`src/rtl/cpu_types_pkg.sv`:
```
// Shared CPU-side types: RAM status, arbiter FSM states, word type and the
// value returned for accesses that never completed cleanly.
package cpu_types_pkg;

  typedef logic [31:0] word_t;

  typedef enum logic [1:0] {
    FREE   = 2'd0,
    BUSY   = 2'd1,
    ACCESS = 2'd2,
    ERROR  = 2'd3
  } ramstate_t;

  typedef enum logic [1:0] {
    IDLE  = 2'd0,
    DATA  = 2'd1,
    INSTR = 2'd2,
    RESP  = 2'd3
  } arb_state_t;

  localparam word_t BADWORD         = 32'hBAD1BAD1;
  localparam int    TIMEOUT_DEFAULT = 64;

endpackage

```
`src/rtl/ram_arbiter_timer.sv`:
```
// Access cycle counter: cleared while no access is in flight, counts each
// access cycle, flags the last cycle an access may wait for the RAM.
module arb_timer import cpu_types_pkg::*; #(
  parameter int TIMEOUT = TIMEOUT_DEFAULT
) (
  input  logic CLK,
  input  logic nRST,
  input  logic clr,
  input  logic en,
  output logic expired
);

  localparam int CW = (TIMEOUT > 2) ? $clog2(TIMEOUT) : 1;

  logic [CW-1:0] count_q, count_d;

  always_comb begin
    count_d = count_q;
    if (clr) begin
      count_d = '0;
    end else if (en) begin
      count_d = count_q + 1'b1;
    end
  end

  always_ff @(posedge CLK or negedge nRST) begin
    if (!nRST) begin
      count_q <= '0;
    end else begin
      count_q <= count_d;
    end
  end

  assign expired = (count_q == CW'(TIMEOUT - 1));

endmodule

```
`src/rtl/ram_arbiter.sv`:
```
// Serializes instruction fetches and data accesses onto one RAM port and
// returns one-cycle hit pulses with registered load data.
module ram_arbiter import cpu_types_pkg::*; #(
  parameter int TIMEOUT = TIMEOUT_DEFAULT
) (
  input  logic        CLK,
  input  logic        nRST,
  input  logic        iREN,
  input  logic [31:0] iaddr,
  output logic [31:0] iload,
  output logic        ihit,
  input  logic        dREN,
  input  logic        dWEN,
  input  logic [31:0] daddr,
  input  logic [31:0] dstore,
  output logic [31:0] dload,
  output logic        dhit,
  output logic        ramREN,
  output logic        ramWEN,
  output logic [31:0] ramaddr,
  output logic [31:0] ramstore,
  input  logic [31:0] ramload,
  input  logic [1:0]  ramstate,
  output logic        stall,
  output logic        err,
  output logic [1:0]  dbg_state
);

  arb_state_t state_q, state_d;
  logic       write_q, write_d;
  word_t      addr_q, addr_d;
  word_t      store_q, store_d;
  word_t      iload_q, iload_d;
  word_t      dload_q, dload_d;
  logic       ihit_q, ihit_d;
  logic       dhit_q, dhit_d;
  logic       err_q, err_d;

  ramstate_t  ram_st;
  logic       in_access;
  logic       timer_expired;
  logic       finish;
  logic       faulted;
  word_t      resp_word;

  assign ram_st    = ramstate_t'(ramstate);
  assign in_access = (state_q == DATA) || (state_q == INSTR);

  arb_timer #(.TIMEOUT(TIMEOUT)) u_timer (
    .CLK     (CLK),
    .nRST    (nRST),
    .clr     (!in_access),
    .en      (in_access),
    .expired (timer_expired)
  );

  // ACCESS wins over an expiring counter on the same cycle.
  assign faulted   = (ram_st != ACCESS) && ((ram_st == ERROR) || timer_expired);
  assign finish    = in_access && ((ram_st == ACCESS) || faulted);
  assign resp_word = faulted ? BADWORD : (write_q ? '0 : ramload);

  always_comb begin
    state_d = state_q;
    write_d = write_q;
    addr_d  = addr_q;
    store_d = store_q;
    iload_d = iload_q;
    dload_d = dload_q;
    ihit_d  = 1'b0;
    dhit_d  = 1'b0;
    err_d   = err_q;
    case (state_q)
      IDLE: begin
        // Data first: it belongs to the instruction already in flight.
        if (dREN || dWEN) begin
          write_d = dWEN;
          addr_d  = daddr;
          store_d = dWEN ? dstore : '0;
          state_d = DATA;
        end else if (iREN) begin
          write_d = 1'b0;
          addr_d  = iaddr;
          store_d = '0;
          state_d = INSTR;
        end
      end
      DATA, INSTR: begin
        if (finish) begin
          if (state_q == DATA) begin
            dload_d = resp_word;
            dhit_d  = 1'b1;
          end else begin
            iload_d = resp_word;
            ihit_d  = 1'b1;
          end
          if (faulted) begin
            err_d = 1'b1;
          end
          state_d = RESP;
        end
      end
      default: state_d = IDLE;
    endcase
  end

  always_ff @(posedge CLK or negedge nRST) begin
    if (!nRST) begin
      state_q <= IDLE;
      write_q <= 1'b0;
      addr_q  <= '0;
      store_q <= '0;
      iload_q <= '0;
      dload_q <= '0;
      ihit_q  <= 1'b0;
      dhit_q  <= 1'b0;
      err_q   <= 1'b0;
    end else begin
      state_q <= state_d;
      write_q <= write_d;
      addr_q  <= addr_d;
      store_q <= store_d;
      iload_q <= iload_d;
      dload_q <= dload_d;
      ihit_q  <= ihit_d;
      dhit_q  <= dhit_d;
      err_q   <= err_d;
    end
  end

  assign ramREN    = (state_q == INSTR) || ((state_q == DATA) && !write_q);
  assign ramWEN    = (state_q == DATA) && write_q;
  assign ramaddr   = addr_q;
  assign ramstore  = store_q;
  assign iload     = iload_q;
  assign dload     = dload_q;
  assign ihit      = ihit_q;
  assign dhit      = dhit_q;
  assign err       = err_q;
  assign stall     = iREN && !ihit_q;
  assign dbg_state = state_q;

endmodule

```
`config.mk`:
```
export PLATFORM = ihp-sg13g2
export DESIGN_NAME = ram_arbiter
export DESIGN_NICKNAME = d
export VERILOG_FILES = /design/src/rtl/cpu_types_pkg.sv /design/src/rtl/ram_arbiter_timer.sv /design/src/rtl/ram_arbiter.sv
export SDC_FILE = /design/constraint.sdc
export NUM_CORES = 1
export LEC_CHECK = 0
export BUFFER_PORTS_ARGS = -buffer_cell sg13g2_buf_4
export CAP_MARGIN = 40
export CORE_UTILIZATION = 52
export CTS_BUF_LIST = sg13g2_buf_8
export CTS_CLUSTER_DIAMETER = 30
export CTS_CLUSTER_SIZE = 5
export DETAILED_ROUTE_END_ITERATION = 10
export GPL_TIMING_DRIVEN = 0
export PLACE_DENSITY_LB_ADDON = 0.08
export SETUP_SLACK_MARGIN = 0.15
export SYNTH_ARGS = -nofsm -noshare
export SYNTH_HDL_FRONTEND = slang
export SYNTH_SLANG_ARGS = --single-unit
```
`constraint.sdc`:
```
create_clock -name CLK -period 1.3 [get_ports CLK]
set_input_delay 0.13 -clock CLK [delete_from_list [all_inputs] [get_ports CLK]]
set_output_delay 0.13 -clock CLK [all_outputs]
set_load 0.01 [all_outputs]
```
==> results of run 1 <==
==> registers in the layout, indices dropped and copies added, names as in the netlist <==
name,flops
ramstore,32
dload,32
dbg_state,2
ramaddr,32
err,1
iload,32
ihit,1
u_timer.count_q,6
write_q,1
dhit,1
==> synthesized netlist by cell type <==
| cell type | number | area (µm²) |
|---|---|---|
| buf_4 | 10 | 145.2 |
| nand2_1 | 32 | 232.2 |
| or2_1 | 1 | 9.072 |
| nand2b_1 | 3 | 27.22 |
| nor4_1 | 1 | 10.89 |
| nor2_1 | 45 | 326.6 |
| and4_1 | 1 | 14.52 |
| buf_1 | 26 | 188.7 |
| nor3_1 | 37 | 335.7 |
| a221oi_1 | 38 | 551.6 |
| o21ai_1 | 62 | 562.5 |
| buf_2 | 23 | 208.7 |
| xnor2_1 | 3 | 43.55 |
| dfrbpq_1 | 140 | 6858 |
| nor2b_2 | 2 | 25.40 |
| nor2_2 | 1 | 10.89 |
| and2_1 | 3 | 27.22 |
| nand2_2 | 1 | 10.89 |
| xor2_1 | 2 | 29.03 |
| a21oi_1 | 2 | 18.14 |
| inv_1 | 69 | 375.6 |
| nand3b_1 | 1 | 12.70 |
| buf_8 | 8 | 188.7 |
| mux2_1 | 65 | 1179 |
| nand3_1 | 89 | 807.4 |
| nand4_1 | 1 | 10.89 |
| or3_1 | 1 | 12.70 |
| nor2b_1 | 65 | 589.7 |
==> layout by cell type, fill, tap and decap left out, types with 3 or more instances in the layout <==
cell,instances
dfrbpq_1,138
a221oi_1,38
buf_8,86
nor3_1,35
nand2_1,31
nor2b_1,65
o21ai_1,62
and2_1,3
buf_16,15
inv_1,81
xnor2_1,3
dlygate4sd3_1,25
nor2_1,45
buf_4,274
buf_2,34
nand3_1,89
mux2_1,65
buf_1,96
==> worst max-delay path by stage <==
stage	start	to	slack (ns)
floorplan	dbg_state[0]	ramaddr[13]	0.30
global placement	nRST	ramaddr[13]	-0.05
detailed placement	dbg_state[0]	ramaddr[20]	-0.28
CTS	dbg_state[1]	ramREN	-0.04
global route	dbg_state[1]	ramREN	-0.15
finish	dbg_state[1]	ramREN	-0.08
==> tightest hold or removal path, stage by stage <==
cell and delay [ns]:
buf_4 0.06, nand3_1 0.04, o21ai_1 0.05
==> through the flow <==
stage	utilization (%)	hold WS [ns]
finish	83.65	0.02399
floorplan	-	0.2270
detailed placement	71.24	0.2920
CTS	80.85	0.0006743
global placement	68.88	0.2905
global route	83.65	0.003726
==> cell families after synthesis <==
family                    count (synthesis)  share of synthesized area (%)
and+or+nand+nor                         284                          19.23
DFF                                     140                          53.53
buffers and inverters                   136                          8.638
AOI/OAI and AO/OA                       102                          8.836
muxes                                    65                          9.204
xor gates and xnor gates                  5                         0.5664
==> power breakdown <==
part / total (mW) / switching (mW) / internal, mW
sequential: 9.48 / 0.899 / 8.58
clock: 4.31 / 1.52 / 2.78
combinational: 8.70 / 3.66 / 5.03
==> routing by layer <==
layer / vias to the layer above / GRT usage [%] / part of all wire (%)
Metal5: - / 0 / 0.017
Metal4: 2 / 0.2909 / 3.6
Metal3: 241 / 21.64 / 44
Metal2: 3490 / 32.97 / 53
Metal1: 3569 / - / -
==> what timing repair did <==
| item | CTS | global route |
|---|---|---|
| setup endpoints to repair | 82 | 112 |
| endpoints found under the hold margin | 23 | 1 |
| pin swaps | 6 | 27 |
| hold buffers | 24 | 1 |
| setup buffers | 25 | 17 |
| resized for setup | 87 | 57 |
==> layout make-up <==
type / count / area (µm²)
buffer: 67 / 1051
clock buffer: 49 / 1156
clock inverter: 12 / 65.32
fill: 790 / 3966
inverter: 69 / 375.6
multi-input combinational: 456 / 4883
sequential: 140 / 6862
timing repair buffer: 414 / 5893
==> impl_metrics.env, run 1 <==
export IMPL_status="finished, violations left"
export IMPL_violations="fanout limit, setup timing"
export IMPL_wl_metal4_mm=1.469
export IMPL_ff2ff_setup_slack_ns=-0.01
export IMPL_antenna_found_initial=0
export IMPL_cts_path_max_buffers=3
export IMPL_maxCapViolCount=0
export IMPL_io_pins=271
export IMPL_num_rows=41
export IMPL_core_area_um2=24250
export IMPL_grt_pass1_vias=7427
export IMPL_period_share_pct=105.9
export IMPL_place_hpwl_mm=27.67
export IMPL_taps=0
export IMPL_grt_max_degree=17
export IMPL_cts_tree="built"
export IMPL_gp_congestion=0.5553
export IMPL_dieWidth_um=192.0
export IMPL_crit_required_ns=1.17
export IMPL_synth_seq_area_share_pct=53.53
export IMPL_worstMarginPinSlew_ns=0.3358
export IMPL_rr_worst_depth=11
export IMPL_die_h_um=192.0
export IMPL_rsz0062_at_grt="true"
export IMPL_drv_fanout=1
export IMPL_worstHoldPathType="input port to flip-flop"
export IMPL_fin_cells=1207
export IMPL_insertedDiodeCount=0
export IMPL_syn_area_per_cell_um2=17.50
export IMPL_powerDensity_nw_per_um2=1108
export IMPL_ys_ff_latch=140
export IMPL_fin_skew_ns=0.007752
export IMPL_report_final_slew_viol_count=0
export IMPL_critPathTopFamily="buffers and inverters"
export IMPL_fmax_mhz=726.3
export IMPL_cts_sinks=140
export IMPL_metal2_length_mm=21.21
export IMPL_cp_max_fo=4
export IMPL_ir_drop_mv=47.30
export IMPL_insertion_delay_ns=0.30
export IMPL_r2r_end="ramaddr[27]"
export IMPL_ys_warn_count=1
export IMPL_placed_cell_area_um2=17280
export IMPL_cp_buffers_inverters=5
export IMPL_cts_made_buffers=49
export IMPL_timing_rr_start="dbg_state[1]"
export IMPL_clk_pin_slew_worst_paths_ns=0.03
export IMPL_setup_violations=7
export IMPL_initial_core_util_pct=52.84
export IMPL_startpoint_type="flip-flop"
export IMPL_grt_overflow_total=0
export IMPL_drt_total_wl_mm=40.35
export IMPL_syn_nets=867
export IMPL_firstDrtPassIters=5
export IMPL_end_kind="output port"
export IMPL_drc=0
export IMPL_worst_endpoint_arrival_ns=1.25
export IMPL_ant_nets=0
export IMPL_die_area_um2=36850
export IMPL_dpl_cell_count=1079
export IMPL_hp_start="dstore[10]"
export IMPL_drive_gt1_share_pct=34.80
export IMPL_hold_violations=0
export IMPL_wl_per_cell_um=33.43
export IMPL_crit_chain="buf_8 -> nand2b_1 -> buf_8 -> buf_16 -> buf_16 -> o21ai_1 -> buf_4"
export IMPL_fin_crit_ns=1.377
export IMPL_cpPeakStageDelay_ns=0.19
export IMPL_setup_tns_ns=-0.1265
export IMPL_final_nets=1332
export IMPL_syn_inst=732
export IMPL_max_slew_margin_pct=86.61
export IMPL_dr_wl_metal3_mm=17.67
export IMPL_htreeDepth=5
export IMPL_power_total_mw=22.48
export IMPL_syn_to_final_growth_pct=58.31
export IMPL_whs_path_depth=3
export IMPL_crit_cells=7
export IMPL_stdcell_area_um2=20290
export IMPL_grt_pass1_wl_mm=56.01
export IMPL_root_buffer="buf_8"
export IMPL_grt_usage_pct=13.43
export IMPL_viasPerCell=6.050
export IMPL_io_buffers=268
export IMPL_drtIter0Drc=394
export IMPL_vias=7302
export IMPL_whs_endpoint="ramstore[10]"
export IMPL_setup_slack_ns=-0.07684
export IMPL_ys_types=28
export IMPL_critPathSlowestCell="dfrbpq_2"
export IMPL_power_leakage_nw=485.7
export IMPL_synth_cell_area_um2=12810
export IMPL_crit_type="flip-flop to output port"
export IMPL_dp_slack_ns=-0.2805
No activity file was read; power rests on OpenSTA's default activity.
==> run 2, diff against run 1 <==
==> constraint.sdc (replaced) <==
create_clock -name CLK -period 1.5 [get_ports CLK]
set_input_delay 0.15 -clock CLK [delete_from_list [all_inputs] [get_ports CLK]]
set_output_delay 0.15 -clock CLK [all_outputs]
set_load 0.01 [all_outputs]
==> run 2 against run 1 <==
Net effect:
- the flow finishes with violations (fanout limit)
- clock power shrank 15%
- hold slack lost 0.0081 ns
- non-clock buffer count shrank 55
- largest cell class is now registers
==> impl_metrics.env, run 2 (synthesis results as in run 1) <==
export IMPL_worstHoldPathType="input port to flip-flop"
export IMPL_grt_usage_pct=12.57
export IMPL_powerDensity_nw_per_um2=968.1
export IMPL_crit_required_ns=1.35
export IMPL_cts_tree="built"
export IMPL_dp_slack_ns=-0.08815
export IMPL_wl_per_cell_um=30.63
export IMPL_fin_crit_ns=1.333
export IMPL_initial_core_util_pct=52.84
export IMPL_drc=0
export IMPL_fin_util_pct=77.58
export IMPL_taps=0
export IMPL_insertedDiodeCount=0
export IMPL_viasPerCell=5.839
export IMPL_die_area_um2=36850
export IMPL_fmax_mhz=750.1
export IMPL_setup_slack_ns=0.1668
export IMPL_rsz0062_at_grt="true"
export IMPL_startpoint_type="flip-flop"
export IMPL_ir_drop_mv=18.25
export IMPL_cts_sinks=140
export IMPL_drtIter0Drc=248
export IMPL_drt_total_wl_mm=35.28
export IMPL_power_leakage_nw=519.4
export IMPL_seqCellArea_um2=6862
export IMPL_final_common_cell="buf_4"
export IMPL_critPathTopFamily="buffers and inverters"
export IMPL_cts_path_max_buffers=3
export IMPL_setup_violations=0
export IMPL_root_buffer="buf_8"
export IMPL_clk_pin_slew_worst_paths_ns=0.03
export IMPL_place_hpwl_mm=27.67
export IMPL_crit_type="flip-flop to output port"
export IMPL_drive_gt1_share_pct=32.99
export IMPL_max_slew_margin_pct=87.91
export IMPL_core_area_um2=24250
export IMPL_status="finished, violations left"
export IMPL_htreeDepth=5
export IMPL_cts_made_buffers=49
export IMPL_syn_to_final_growth_pct=46.83
export IMPL_vias=6726
export IMPL_dieWidth_um=192.0
export IMPL_maxCapViolCount=0
export IMPL_io_pins=271
export IMPL_report_final_slew_viol_count=0
export IMPL_power_total_mw=18.21
export IMPL_hold_violations=0
export IMPL_die_h_um=192.0
export IMPL_antenna_found_initial=0
export IMPL_gp_congestion=0.5553
export IMPL_setup_tns_ns=0
export IMPL_grt_overflow_total=0
export IMPL_final_nets=1277
export IMPL_drv_fanout=1
export IMPL_insertion_delay_ns=0.30
export IMPL_cp_max_fo=5
export IMPL_violations="fanout limit"
export IMPL_num_rows=41
export IMPL_fin_skew_ns=0.007185
export IMPL_grt_pass1_vias=7163
export IMPL_multi_input_area_um2=4855
export IMPL_grt_max_degree=17
export IMPL_ant_nets=0
export IMPL_end_kind="output port"
export IMPL_worstMarginPinSlew_ns=0.3030
export IMPL_firstDrtPassIters=4
export IMPL_cp_buffers_inverters=5
export IMPL_critPathSlowestCell="dfrbpq_2"
export IMPL_worst_endpoint_arrival_ns=1.18
export IMPL_io_buffers=268
export IMPL_cpPeakStageDelay_ns=0.19
export IMPL_crit_chain="buf_8 -> nand2b_1 -> buf_8 -> buf_16 -> buf_16 -> o21ai_1 -> buf_4"
export IMPL_final_cell_mix="buf_4 (284), dfrbpq_1 (138), buf_1 (99), nand3_1 (89), inv_1 (81)"
export IMPL_period_share_pct=88.88
export IMPL_fillers=989
export IMPL_grt_pass1_wl_mm=52.43
## run 2: timing repair
action	4_1_cts	5_1_grt
setup endpoints to repair	42	34
hold endpoints to repair	1	2
pin swaps	1	1
gates resized for setup	28	9
setup buffers	8	1
hold buffers	1	2
## run 2: area by class of cell
| cell class | instances | share of cell area [%] |
|---|---|---|
| clock inverter | 12 | 0.3472 |
| buffer | 67 | 4.340 |
| clock buffer | 49 | 6.143 |
| timing repair buffer | 359 | 24.89 |
| inverter | 69 | 1.996 |
| sequential | 140 | 36.47 |
| multi-input combinational | 456 | 25.81 |
## run 2: final timing paths
kind                         startpoint     endpoint  slack [ns]  cells after the start
max                        dbg_state[1]       ramREN        0.17                      7
min                           dstore[8]  ramstore[8]        0.02                      3
max reg2reg                dbg_state[0]  ramaddr[23]        0.21                      9
min reg2reg                 ramstore[8]  ramstore[8]        0.30                      2
max in group asynchronous          nRST     dload[1]        0.46                      5
min in group asynchronous          nRST  ramstore[4]        0.40                      3
## run 2: stage by stage
| step | cells | hold slack (ns) | cell area [µm²] |
|---|---|---|---|
| 2_1_floorplan | 732 | 0.2470 | 12810 |
| 3_3_place_gp | 1000 | 0.2905 | 16700 |
| 3_5_place_dp | 1079 | 0.2920 | 17280 |
| 4_1_cts | 1149 | 0.001016 | 18730 |
| 5_1_grt | 1152 | 0.0005881 | 18810 |
| 6_report | 1152 | 0.01591 | 18810 |
## run 2: power by group
group	internal, mW	switching, mW	total [mW]
clock	2.41	1.25	3.66
combinational	3.57	2.84	6.41
sequential	7.43	0.716	8.15
total	13.4	4.80	18.2
## run 2: worst reg2reg max path, stage by stage, from the launching register on
cell      delay [ns]
dfrbpq_2        0.19
buf_8           0.08
nor2_2          0.07
buf_8           0.09
nor2b_2         0.13
buf_8           0.10
buf_4           0.12
buf_8           0.10
buf_4           0.12
mux2_1          0.18
## run 2: metal layers
layer | track usage (%) | share of wire (%) | wire length (µm) | up-vias
Metal1 | - | - | - | 3447
Metal4 | 0.1091 | 1.5 | 540 | 0
Metal3 | 20.93 | 47 | 16410 | 112
Metal2 | 30.15 | 52 | 18330 | 3167
Metal5 | 0 | 0 | 0 | -
==> run 3, diff against run 2 <==
==> constraint.sdc (replaced) <==
create_clock -name CLK -period 1.5 [get_ports CLK]
set_input_delay 0 -clock CLK [delete_from_list [all_inputs] [get_ports CLK]]
set_output_delay 0 -clock CLK [all_outputs]
set_load 0.01 [all_outputs]
==> run 3 against run 2 <==
Net effect:
- the run still ends with fanout limit unresolved
- clock power increased by 2%
- register-to-register slack about the same
- non-clock buffer count increased by 98
- sequential share of layout area decreased by 2.8 points
- final area increased by 8.3%
==> impl_metrics.env, run 3 (synthesis results as in run 1) <==
export IMPL_grt_overflow_total=0
export IMPL_powerDensity_nw_per_um2=908.9
export IMPL_root_buffer="buf_8"
export IMPL_drc=0
export IMPL_crit_type="input port to flip-flop"
export IMPL_dp_slack_ns=-0.08050
export IMPL_cp_max_fo=5
export IMPL_cts_made_buffers=49
export IMPL_insertion_delay_ns=0.30
export IMPL_fillers=779
export IMPL_cts_path_max_buffers=3
export IMPL_grt_pass1_vias=7846
export IMPL_antenna_found_initial=0
export IMPL_postCtsSetupRepairBufs=0
export IMPL_io_buffers=268
export IMPL_rsz0062_at_grt="true"
export IMPL_critPathTopFamily="buffers and inverters"
export IMPL_die_area_um2=36850
export IMPL_fmax_mhz=767.0
export IMPL_viasPerCell=6.103
export IMPL_final_common_cell="buf_4"
export IMPL_drv_fanout=1
export IMPL_insertedDiodeCount=0
export IMPL_max_slew_margin_pct=88.02
export IMPL_hp_start="ramload[24]"
export IMPL_core_area_um2=24250
export IMPL_wl_per_cell_um=33.25
export IMPL_ir_drop_mv=16.80
export IMPL_fin_crit_ns=1.304
export IMPL_cts_tree="built"
export IMPL_final_nets=1375
export IMPL_cts_sinks=140
export IMPL_place_hpwl_mm=27.67
export IMPL_grt_max_degree=17
export IMPL_period_share_pct=86.91
export IMPL_crit_required_ns=1.68
export IMPL_initial_core_util_pct=52.84
export IMPL_gp_congestion=0.5553
export IMPL_ant_nets=0
export IMPL_io_pins=271
export IMPL_drtIter0Drc=430
export IMPL_critPathSlowestCell="dlygate4sd3_1"
export IMPL_clk_pin_slew_worst_paths_ns=0.02
export IMPL_report_final_slew_viol_count=0
export IMPL_violations="fanout limit"
export IMPL_startpoint_type="input port"
export IMPL_fin_skew_ns=0.006761
export IMPL_setup_slack_ns=0.1963
export IMPL_htreeDepth=5
export IMPL_power_total_mw=18.52
export IMPL_power_leakage_nw=478.5
export IMPL_end_kind="flip-flop"
export IMPL_final_cell_mix="buf_4 (283), dfrbpq_1 (140), dlygate4sd3_1 (110), buf_1 (91), nand3_1 (89)"
export IMPL_setup_violations=0
export IMPL_status="finished, violations left"
export IMPL_firstDrtPassIters=5
export IMPL_worst_endpoint_arrival_ns=1.48
export IMPL_taps=0
export IMPL_crit_chain="dlygate4sd3_1 -> buf_4 -> or2_1 -> buf_2 -> buf_4 -> mux2_1 -> dlygate4sd3_1 -> mux2_1"
export IMPL_timing_rr_start="dbg_state[0]"
export IMPL_dieWidth_um=192.0
export IMPL_drt_total_wl_mm=41.57
export IMPL_grt_usage_pct=14.77
export IMPL_cp_startpoint="dREN"
export IMPL_cp_buffers_inverters=5
export IMPL_setup_tns_ns=0
export IMPL_drive_gt1_share_pct=30.08
export IMPL_worstMarginPinSlew_ns=0.3004
export IMPL_syn_to_final_growth_pct=59.02
export IMPL_worstHoldPathType="input port to flip-flop"
export IMPL_fin_util_pct=84.02
export IMPL_vias=7629
export IMPL_hold_violations=0
export IMPL_die_h_um=192.0
export IMPL_cpPeakStageDelay_ns=0.38
export IMPL_grt_pass1_wl_mm=60.98
export IMPL_maxCapViolCount=0
export IMPL_num_rows=41
[run 3: changes by cell type in the layout (fill, tap and decap cells not counted), sizes merged]
cell,before,now
dlygate4sd3,3,110
buf,472,463
[run 3: layout make-up]
| cell class | count | area (µm²) | share of cell area (%) |
|---|---|---|---|
| buffer | 67 | 740.3 | 3.633 |
| clock buffer | 49 | 1156 | 5.672 |
| clock inverter | 12 | 65.32 | 0.3206 |
| inverter | 69 | 375.6 | 1.843 |
| multi-input combinational | 456 | 4848 | 23.79 |
| sequential | 140 | 6858 | 33.66 |
| timing repair buffer | 457 | 6332 | 31.08 |
[run 3: per-layer routing]
layer / vias to the layer above / track usage, % / wire (µm)
Metal1: 3644 / - / -
Metal2: 3701 / 37.58 / 21350
Metal3: 284 / 22.67 / 18220
Metal4: 0 / 0.4485 / 1998
Metal5: - / 0 / 0
[run 3: stage by stage]
stage | hold WS [ns] | cells | cell area [µm²]
after global routing | 0.0006965 | 1250 | 20380
after global placement | 0.1687 | 1000 | 16700
after detailed placement | 0.1733 | 1079 | 17280
after floorplan | 0.07254 | 732 | 12810
after CTS | 0.0002122 | 1248 | 20290
final | 0.01409 | 1250 | 20380
[run 3: report_power, final]
part / internal [mW] / total, mW / switching [mW]
Combinational: 3.55 / 6.56 / 3.02
Clock: 2.41 / 3.72 / 1.31
Sequential: 7.43 / 8.23 / 0.802
Total: 13.4 / 18.5 / 5.13
[run 3: timing repair]
action,CTS,global route
hold buffers,108,2
cloned,0,0
endpoints found under the hold margin,97,1
pin swaps,1,1
setup endpoints to repair,41,44
resized for setup,10,13
[run 3: path summary, 6_finish.rpt]
path                               endpoint  slack, ns  cells past startpoint
worst max-delay path            ramaddr[27]       0.20                      8
worst min-delay path              iload[24]       0.01                      4
worst max register to register  ramaddr[21]       0.20                      9
worst min register to register     iload[0]       0.31                      2
max in group asynchronous       ramaddr[16]       0.55                      5
min in group asynchronous       ramstore[4]       0.29                      3
[run 3: worst register-to-register path: cells and delay by family, from the launching register on]
kind / cells / stage delay (ns)
buffers and inverters: 6 / 0.59
DFF: 1 / 0.18
muxes: 1 / 0.18
and+or+nand+nor: 2 / 0.22
